==> src/rtl/clk_capture.sv <==
// Input-capture unit: measures period and high time of cap_in in i_wb_clk cycles.
// Counters saturate at 2^WIDTH-1 and flag the measurement as overflowed.
module clk_capture #(
    parameter int WIDTH       = 16,
    parameter int SYNC_STAGES = 2
) (
    input  logic             i_wb_clk,
    input  logic             i_wb_rst,
    input  logic             cap_en,
    input  logic             cap_in,
    output logic [WIDTH-1:0] period,
    output logic [WIDTH-1:0] high_time,
    output logic             cap_valid,
    output logic             cap_ovf
);

    localparam int SS = (SYNC_STAGES < 2) ? 2 : SYNC_STAGES;
    localparam logic [WIDTH-1:0] CNT_MAX = {WIDTH{1'b1}};
    localparam logic [WIDTH-1:0] CNT_ONE = {{(WIDTH-1){1'b0}}, 1'b1};

    typedef enum logic [1:0] {
        IDLE = 2'd0,
        ARM  = 2'd1,
        HIGH = 2'd2,
        LOW  = 2'd3
    } state_t;

    state_t           r_state;
    logic [SS-1:0]    r_sync;
    logic             r_s_d;
    logic [WIDTH-1:0] r_cnt;
    logic [WIDTH-1:0] r_hi_lat;
    logic             r_ovf_flag;

    logic             w_s;
    logic             w_rise;
    logic             w_fall;
    logic             w_sat;
    logic [WIDTH-1:0] w_cnt_inc;

    assign w_s       = r_sync[SS-1];
    assign w_rise    = w_s & ~r_s_d;
    assign w_fall    = ~w_s & r_s_d;
    assign w_sat     = (r_cnt == CNT_MAX);
    assign w_cnt_inc = w_sat ? CNT_MAX : (r_cnt + CNT_ONE);

    // Synchronizer chain plus one-cycle delayed copy for edge detection
    always_ff @(posedge i_wb_clk) begin
        if (i_wb_rst) begin
            r_sync <= '0;
            r_s_d  <= 1'b0;
        end else begin
            r_sync <= {r_sync[SS-2:0], cap_in};
            r_s_d  <= w_s;
        end
    end

    // Measurement FSM; a report and the start of the next period share one edge
    always_ff @(posedge i_wb_clk) begin
        if (i_wb_rst) begin
            r_state    <= IDLE;
            r_cnt      <= '0;
            r_hi_lat   <= '0;
            r_ovf_flag <= 1'b0;
            period     <= '0;
            high_time  <= '0;
            cap_valid  <= 1'b0;
            cap_ovf    <= 1'b0;
        end else begin
            cap_valid <= 1'b0;
            if (!cap_en) begin
                r_state    <= IDLE;
                r_cnt      <= '0;
                r_ovf_flag <= 1'b0;
            end else begin
                case (r_state)
                    IDLE: begin
                        r_state    <= ARM;
                        r_cnt      <= '0;
                        r_ovf_flag <= 1'b0;
                    end
                    ARM: begin
                        if (w_rise) begin
                            r_state    <= HIGH;
                            r_cnt      <= CNT_ONE;
                            r_ovf_flag <= 1'b0;
                        end else begin
                            r_cnt <= '0;
                        end
                    end
                    HIGH: begin
                        r_cnt <= w_cnt_inc;
                        if (w_sat) begin
                            r_ovf_flag <= 1'b1;
                        end
                        if (w_fall) begin
                            r_hi_lat <= r_cnt;
                            r_state  <= LOW;
                        end
                    end
                    LOW: begin
                        if (w_rise) begin
                            period     <= r_cnt;
                            high_time  <= r_hi_lat;
                            cap_ovf    <= r_ovf_flag;
                            cap_valid  <= 1'b1;
                            r_cnt      <= CNT_ONE;
                            r_ovf_flag <= 1'b0;
                            r_state    <= HIGH;
                        end else begin
                            r_cnt <= w_cnt_inc;
                            if (w_sat) begin
                                r_ovf_flag <= 1'b1;
                            end
                        end
                    end
                    default: begin
                        r_state <= IDLE;
                    end
                endcase
            end
        end
    end

endmodule

==> config.mk <==
export PLATFORM = ihp-sg13g2
export DESIGN_NAME = clk_capture
export DESIGN_NICKNAME = d
export VERILOG_FILES = /design/src/rtl/clk_capture.sv
export SDC_FILE = /design/constraint.sdc
export NUM_CORES = 1
export LEC_CHECK = 0
export ABC_AREA = 0
export BUFFER_PORTS_ARGS = -buffer_cell sg13g2_buf_2
export CAP_MARGIN = 20
export CORE_UTILIZATION = 55
export CTS_BUF_LIST = sg13g2_buf_16
export CTS_CLUSTER_DIAMETER = 60
export DETAILED_ROUTE_END_ITERATION = 10
export GPL_TIMING_DRIVEN = 1
export PLACE_DENSITY = 0.79
export SYNTH_ARGS = -nofsm -noshare
export SYNTH_HDL_FRONTEND = slang
export SYNTH_SLANG_ARGS = --single-unit
==> constraint.sdc <==
create_clock -name i_wb_clk -period 1.3 [get_ports i_wb_clk]
set_clock_uncertainty 0.05 [all_clocks]
set_input_delay 0.325 -clock i_wb_clk [delete_from_list [all_inputs] [get_ports i_wb_clk]]
set_output_delay 0.325 -clock i_wb_clk [all_outputs]
set_load 0.01 [all_outputs]
==> results of run 1 <==
placed cells by master (no fill, tap or decap):
cell | synthesis | layout
inv_1 | 4 | 12
a21oi_1 | 57 | 57
tiehi | 1 | 72
a21oi_2 | 10 | 10
nand2_2 | 1 | 1
nand2b_1 | 3 | 3
buf_16 | 0 | 17
nor4_1 | 1 | 1
or3_1 | 1 | 1
and3_1 | 1 | 1
and4_1 | 2 | 2
nor3_2 | 3 | 3
nand3b_1 | 1 | 1
nor2_1 | 2 | 2
nor2b_1 | 5 | 5
nand3_1 | 7 | 7
a21o_1 | 2 | 2
nand4_1 | 4 | 4
nand2_1 | 105 | 105
nor3_1 | 4 | 4
buf_4 | 0 | 1
xor2_1 | 3 | 3
xnor2_1 | 6 | 6
buf_1 | 14 | 33
buf_8 | 1 | 2
dfrbpq_1 | 72 | 72
or2_1 | 1 | 1
buf_2 | 5 | 43
o21ai_1 | 2 | 2
and2_1 | 2 | 2
sequential cells by signal, indices dropped and copies added, names as in the netlist:
| name | flops |
|---|---|
| high_time | 16 |
| period | 16 |
| r_cnt | 16 |
| r_hi_lat | 16 |
| r_state | 2 |
| r_sync | 2 |
| cap_ovf | 1 |
| cap_valid | 1 |
| r_ovf_flag | 1 |
| r_s_d | 1 |
per-stage QoR:
step | power (mW) | cell area (sq um) | worst slack, ps
6_report | 5.69 | 7570 | 137
2_1_floorplan | 3.07 | 6240 | 141
5_1_grt | 5.83 | 7570 | 13.0
3_3_place_gp | 3.08 | 6760 | 87.3
4_1_cts | 5.72 | 7570 | 135
3_5_place_dp | 3.09 | 6760 | 58.7
per-layer routing:
layer	global-route usage (%)	wire length, microns	vias to the layer above
Metal4	0	304	0
Metal2	19.5	5180	1073
Metal3	10.9	3920	56
Metal5	0	0	-
Metal1	-	-	1358
Yosys cell counts:
cell      instances
nand2_1         105
dfrbpq_1         72
a21oi_1          57
buf_1            14
a21oi_2          10
nand3_1           7
xnor2_1           6
buf_2             5
nor2b_1           5
inv_1             4
nand4_1           4
nor3_1            4
nand2b_1          3
nor3_2            3
xor2_1            3
a21o_1            2
and2_1            2
and4_1            2
nor2_1            2
o21ai_1           2
and3_1            1
buf_8             1
nand2_2           1
nand3b_1          1
nor4_1            1
or2_1             1
or3_1             1
tiehi             1
final timing paths:
path / startpoint / to / slack (ps) / cells after the start
hold / removal: r_sync[0] / r_sync[1] / 210 / 1
setup reg to reg: r_cnt[0] / r_cnt[5] / 140 / 6
hold reg to reg: r_sync[0] / r_sync[1] / 210 / 1
setup / recovery: r_cnt[0] / r_cnt[5] / 140 / 6
cells by family after synthesis:
logic type,Yosys count,share of synthesized area [%]
AOI/OAI and AO/OA,71,12.3
xor gates and xnor gates,9,2.28
buffers and inverters,24,3.36
DFF,72,61.7
other,1,0.127
and+or+nand+nor,143,20.2
where the power goes:
part / switching [mW] / internal, mW
clock network: 0.726 / 1.90
registers: 0.00269 / 3.01
logic: 0.0443 / 0.0107
total: 0.773 / 4.92
cell type report:
class,instances,area (sq um),area share (%)
timing repair buffer,79,691,9.13
tie,72,523,6.90
multi-input combinational,223,1990,26.3
inverter,4,21.8,0.288
sequential,72,3530,46.6
clock buffer,17,771,10.2
clock inverter,8,43.5,0.575
==> impl_metrics.toml, run 1 <==
[synthesis]
seq_area_frac_synth_pct = 61.7
yosys.area.top_type = "dfrbpq_1"
synth.avg_cell_area_sq_um = 17.9
syn_inst = 320
synth_cell_types = 28
synth_area_leaders = "dfrbpq_1, nand2_1, a21oi_1, a21oi_2, buf_1"
synth-seq-cells = 72
synth_area_sq_um = 5720
ys_warn_count = 1
synth_top_area_share_pct = 61.7

[timing]
final_hold_viol_count = 0
holdWs_ps = 208
slew_violations = 0
period_share_pct = 89.5
worst_slew_pin_slew_ps = 293
fanout_violations = 1
relSlewSlack_pct = 88.3
final.min_clock_period_ps = 1160
rsz0062_at_grt = "false"
finalSetupViolCount = 0
setup_tns_ps = 0
fmax_mhz = 860

[pwr]
peakVddDrop_mv = 8.72
power.leakage_nw = 198
powerDensity_nw_per_um2 = 752

[place]
gp_routability_congestion = 0.464
hpwlAfterDp_microns = 7150
io_buffers = 37
dp_cells = 450

[cells_and_area]
instances_no_fill = 475
drive_gt1_share_pct = 16.2
nNetsFinal = 473
fillers = 426
syn2layout_area_growth_pct = 32.4
num_antenna_cells = 0
final_util_pct = 76.1

[clocking]
cts_root_buf = "buf_16"
postCtsSetupBuffers = 0
cts_sinks = 72
cts_tree = "built"
cts_buffer_depth = 2
path_clk_slew_ps = 20
cts_made_buffers = 17
cts_max_level = 4
holdBufCountCts = 0
clock_latency_ps = 210
cts_resized = 0

[worst_setup_path]
critPathArrivalTime_ps = 1190
slowest_stage = "dfrbpq_1"
crit_chain = "nand4_1 -> buf_1 -> nor3_2 -> nand2_2 -> buf_4 -> a21oi_2"
end_kind = "register"
startpoint_type = "register"
slowest_delay_ps = 250
crit_buf_inv = 2
critPathRequiredTime_ps = 1330
path_class = "reg -> reg"
critical-path-top-delay-family = "simple AND/OR/NAND/NOR gates"
crit_fanout = 8

[routing]
drc = 0
drt-initial-drc-count = 150
wl_per_cell_microns = 19.8
vias = 2487
postRouteAntennaNets = 0
dr.pass1.iters = 4
drt-total-wl_microns = 9400
drt-vias-per-instance = 5.24

[floorplanning]
core_sq_um = 9950
row_count = 26
taps = 0
die_area_sq_um = 18800
initial_utilization_pct = 57.5
fp.dieW_microns = 137
io_pins = 38
fp.dieH_microns = 137

[outcome]
status = "finished, violations left"
failed_checks = "max-fanout violations"

[job]
maxCapViolCount = 0

[grt]
antenna_found_initial = 0
grtUsageTotal_pct = 7.33
grt_max_degree = 17
grt-ovfl-total = 0
grt_pass1_vias = 2534
grt_pass1_wl_microns = 15400

[worst_hold_path]
holdCritPathClass = "reg -> reg"
Power figures use the tool's default switching activity.
==> inputs of run 2 (changes only) <==
CELL_PAD_IN_SITES_DETAIL_PLACEMENT = 1   (was not set)
CELL_PAD_IN_SITES_GLOBAL_PLACEMENT = 1   (was not set)
CORE_UTILIZATION = 47   (was 55)
GPL_TIMING_DRIVEN = 0   (was 1)
PLACE_DENSITY = not set   (was 0.79)
PLACE_DENSITY_LB_ADDON = 0.1   (was not set)
==> impl_metrics.toml, run 2 (synthesis gave the netlist of run 1 again) <==
[timing]
period_share_pct = 94.0
worst_slew_pin_slew_ps = 199
relSlewSlack_pct = 92.0
setup_tns_ps = 0
fanout_violations = 1
finalSetupViolCount = 0
holdWs_ps = 186
final.min_clock_period_ps = 1220
final_hold_viol_count = 0
fmax_mhz = 818
slew_violations = 0

[routing]
drt-total-wl_microns = 11700
metal4_length_microns = 213
drt-vias-per-instance = 5.43
dr.pass1.iters = 4
drc = 0
vias = 2597
wl_metal2_microns = 6750
postRouteAntennaNets = 0
metal3_length_microns = 4710
maxUsedRoutingLayer = "Metal4"
drt-initial-drc-count = 108
wl_per_cell_microns = 24.4

[worst_setup_path]
cp_common_cell = "buf_2"
reg2reg_setup_slack_ps = 80
critPathRequiredTime_ps = 1330
reg2reg_depth = 8
startpoint_type = "register"
r2r-end = "high_time[14]"
slowest_delay_ps = 210
end_kind = "register"
path_class = "reg -> reg"
crit_fanout = 8
crit_chain = "nand3b_1 -> buf_2 -> or2_1 -> buf_2 -> buf_1 -> buf_2 -> nand2_1 -> a21oi_1"
worstReg2RegStart = "r_state[0]"
slowest_stage = "dfrbpq_2"
critPathArrivalTime_ps = 1260

[pwr]
total_power_mw = 5.74
powerDensity_nw_per_um2 = 751
peakVddDrop_mv = 22.0
power.leakage_nw = 244

[cells_and_area]
drive_gt1_share_pct = 20.3
nNetsFinal = 476
num_antenna_cells = 0
layout_commonest_cell = "nand2_1"
final_cell_mix = "nand2_1, tiehi, dfrbpq_1, a21oi_1, buf_2"
syn2layout_area_growth_pct = 33.5

[clocking]
clock_latency_ps = 210
cts_root_buf = "buf_16"
cts_made_buffers = 17
cts_sinks = 72
path_clk_slew_ps = 20
cts_max_level = 4
cts_tree = "built"
cts_buffer_depth = 2

[floorplanning]
row_count = 28
die_area_sq_um = 21100
taps = 0
io_pins = 38
fp.dieW_microns = 145
core_sq_um = 11600
initial_utilization_pct = 49.2
fp.dieH_microns = 145

[job]
maxCapViolCount = 0

[grt]
grt_max_degree = 17
antenna_found_initial = 0
grtUsageTotal_pct = 7.78
grt-ovfl-total = 0
grt_pass1_vias = 2765
grt_pass1_wl_microns = 18300

[outcome]
failed_checks = "max-fanout violations"
status = "finished, violations left"

[place]
gp_routability_congestion = 0.463
io_buffers = 36
hpwlAfterDp_microns = 8020

[worst_hold_path]
worst_hold_path.endpoint = "period[10]"
hold_depth = 2
holdCritPathClass = "in -> reg"
hold_start = "i_wb_rst"
## run 2: through the flow
stage	worst slack [ps]	utilization, %	std cells	cell area (sq um)
final	77.4	65.6	478	7640
after global routing	-13.4	65.6	478	7640
after CTS	5.37	65.0	474	7560
after detailed placement	-303	57.4	443	6680
after global placement	-97.7	56.4	427	6560
after floorplan	141	-	391	6240
## run 2: worst max-delay path by stage
stage | cells past startpoint | endpoint | from
after floorplan | 6 | r_cnt[15] | i_wb_rst
after global placement | 6 | r_hi_lat[12] | cap_en
after detailed placement | 6 | r_cnt[6] | r_cnt[0]
after CTS | 8 | r_cnt[9] | i_wb_rst
after global routing | 6 | r_cnt[4] | r_cnt[11]
final | 8 | high_time[14] | r_state[0]
## run 2: where the power goes
part | internal [mW] | switching (mW)
logic | 0.0128 | 0.0493
clock network | 1.90 | 0.759
registers | 3.01 | 0.00297
total | 4.92 | 0.811
## run 2: cell type report
cell class                 instances  area (sq um)
clock inverter                     8          43.5
clock buffer                      17           771
buffer                            18           156
fill                             752          4000
sequential                        72          3540
inverter                           4          21.8
multi-input combinational        223          2010
tie                               72           523
timing repair buffer              64           568
## run 2: layer usage
layer	GRT usage, %	vias to the layer above
Metal4	0.0436	0
Metal2	20.9	1196
Metal1	-	1360
Metal3	11.4	41
Metal5	0	-
## run 2: critical path, delay by kind of cell, from the launching register on
kind / cells / cell delay (ps)
simple gates: 3 / 280
compound gates: 1 / 80
flops: 1 / 210
buf+inv: 4 / 490
## run 2: what timing repair did
action	CTS	global route
pin swaps	5	5
gates resized for setup	9	12
setup buffers	7	5
hold buffers	0	0
endpoints found under the setup margin	51	45
==> inputs of run 3 (changes only) <==
CORE_MARGIN = 20   (was not set)
==> impl_metrics.toml, run 3 (synthesis gave the netlist of run 1 again) <==
[outcome]
status = "finished, violations left"
failed_checks = "max-fanout violations"

[clocking]
cts_buffer_depth = 2
cts_tree = "built"
clock_latency_ps = 210
cts_root_buf = "buf_16"
holdBufCountCts = 0
cts_made_buffers = 17
cts_max_level = 4
path_clk_slew_ps = 20
cts_sinks = 72

[grt]
grt-ovfl-total = 0
grt_use_metal2_pct = 20.7
grt_max_degree = 17
top_usage_layer = "Metal2"
grt_pass1_vias = 2763
grt_util_metal4_pct = 0.229
antenna_found_initial = 0
grt_pass1_wl_microns = 18600
groute.layer.metal3.usage_pct = 10.8
grtUsageTotal_pct = 7.62

[timing]
final_hold_viol_count = 0
worst_slew_pin_slew_ps = 218
final.min_clock_period_ps = 1240
relSlewSlack_pct = 91.3
holdWs_ps = 206
finalSetupViolCount = 0
fmax_mhz = 805
fanout_violations = 1
slew_violations = 0
setup_ws_ps = 57.0
period_share_pct = 95.6

[pwr]
power_switching_share_pct = 14.2
powerDensity_nw_per_um2 = 750
power.leakage_nw = 244
seqPwrFrac_pct = 52.5
netSwitchingPower_mw = 0.815
total_power_mw = 5.74
p_int_mw = 4.92
peakVddDrop_mv = 9.08
power_frac_clock_pct = 46.4
combPwrFrac_pct = 1.1

[worst_setup_path]
critPathArrivalTime_ps = 1260
slowest_delay_ps = 250
slowest_stage = "dfrbpq_1"
reg2reg_depth = 6
critical-path-top-delay-family = "simple AND/OR/NAND/NOR gates"
cp.depth = 6
path_class = "reg -> reg"
reg2reg_setup_slack_ps = 60
endpoint = "r_cnt[13]"
startpoint_type = "register"
crit_fanout = 7
worstReg2RegStart = "r_cnt[1]"
crit_chain = "nand4_1 -> buf_1 -> nor3_2 -> buf_2 -> a21oi_1 -> nor3_1"
r2r-end = "r_cnt[13]"
end_kind = "register"
crit_start = "r_cnt[1]"
critPathRequiredTime_ps = 1320
crit_buf_inv = 2

[routing]
drt-vias-per-instance = 5.53
wl_per_cell_microns = 25.2
drt-initial-drc-count = 166
drt-total-wl_microns = 12100
drc = 0
dr.pass1.iters = 4
vias = 2659
postRouteAntennaNets = 0

[cells_and_area]
layout.area.seq_sq_um = 3540
multi_input_area_sq_um = 2010
drive_gt1_share_pct = 19.8
final_util_pct = 65.8
syn2layout_area_growth_pct = 33.7
nNetsFinal = 479
num_antenna_cells = 0
fillers = 741
layout_commonest_cell = "nand2_1"
final_cell_mix = "nand2_1, tiehi, dfrbpq_1, a21oi_1, buf_2"

[job]
maxCapViolCount = 0

[floorplanning]
die_area_sq_um = 22600
row_count = 28
core_sq_um = 11600
io_pins = 38
initial_utilization_pct = 49.2
taps = 0
fp.dieW_microns = 150
fp.dieH_microns = 150

[place]
hpwlAfterDp_microns = 8490
io_buffers = 36
place_ws_ps = -340
gp_routability_congestion = 0.461

[worst_hold_path]
holdCritPathClass = "in -> reg"
hold_depth = 2
## run 3: how the worst min path moves through the flow
stage | from | endpoint | slack [ps]
2_1_floorplan | r_sync[0] | r_sync[1] | 200
3_3_place_gp | r_sync[0] | r_sync[1] | 200
3_5_place_dp | r_sync[0] | r_sync[1] | 200
4_1_cts | i_wb_rst | period[10] | 190
5_1_grt | i_wb_rst | period[10] | 200
6_report | i_wb_rst | period[10] | 210
## run 3: area by class of cell
| class | instances | share of cell area (%) |
|---|---|---|
| flip-flops and latches | 72 | 46.3 |
| multi-input cells | 223 | 26.3 |
| clock buffers | 17 | 10.1 |
| repair buffers | 68 | 7.71 |
| tie cells | 72 | 6.83 |
| plain buffers | 17 | 1.97 |
| clock inverters | 8 | 0.569 |
| inverters | 4 | 0.285 |
## run 3: power by group through the flow
stage | sequential [mW] | combinational [mW] | clock, mW
after floorplan | 3.03 | 0.0396 | 0
after global placement | 3.03 | 0.0496 | 0
after detailed placement | 3.03 | 0.0552 | 0
after CTS | 3.01 | 0.0568 | 2.68
after global routing | 3.01 | 0.0714 | 2.79
final | 3.01 | 0.0631 | 2.66
## run 3: through the flow
step                      instances  TNS (ps)  instance area (sq um)
after global placement          427     -1430                   6560
after detailed placement        443     -9570                   6680
after CTS                       474         0                   7570
after global routing            481     -32.8                   7650
after floorplan                 391         0                   6240
final                           481         0                   7650
## run 3: layer usage
metal	up-vias	wire, microns
Metal4	0	278
Metal2	1244	7060
Metal3	46	4770
Metal1	1369	-
Metal5	-	0
## run 3: worst register-to-register path: cells and delay by family (launching register included)
kind | cells | stage delay [ps]
AO/OA/AOI/OAI | 1 | 90
AND/OR/NAND/NOR | 3 | 440
buffers and inverters | 2 | 280
flip-flops | 1 | 250
## run 3: repair_timing
item / 4_1_cts / 5_1_grt
gates resized for setup: 11 / 11
endpoints found under the setup margin: 50 / 41
pin swaps: 7 / 6
cloned: 0 / 0
setup buffers: 7 / 9
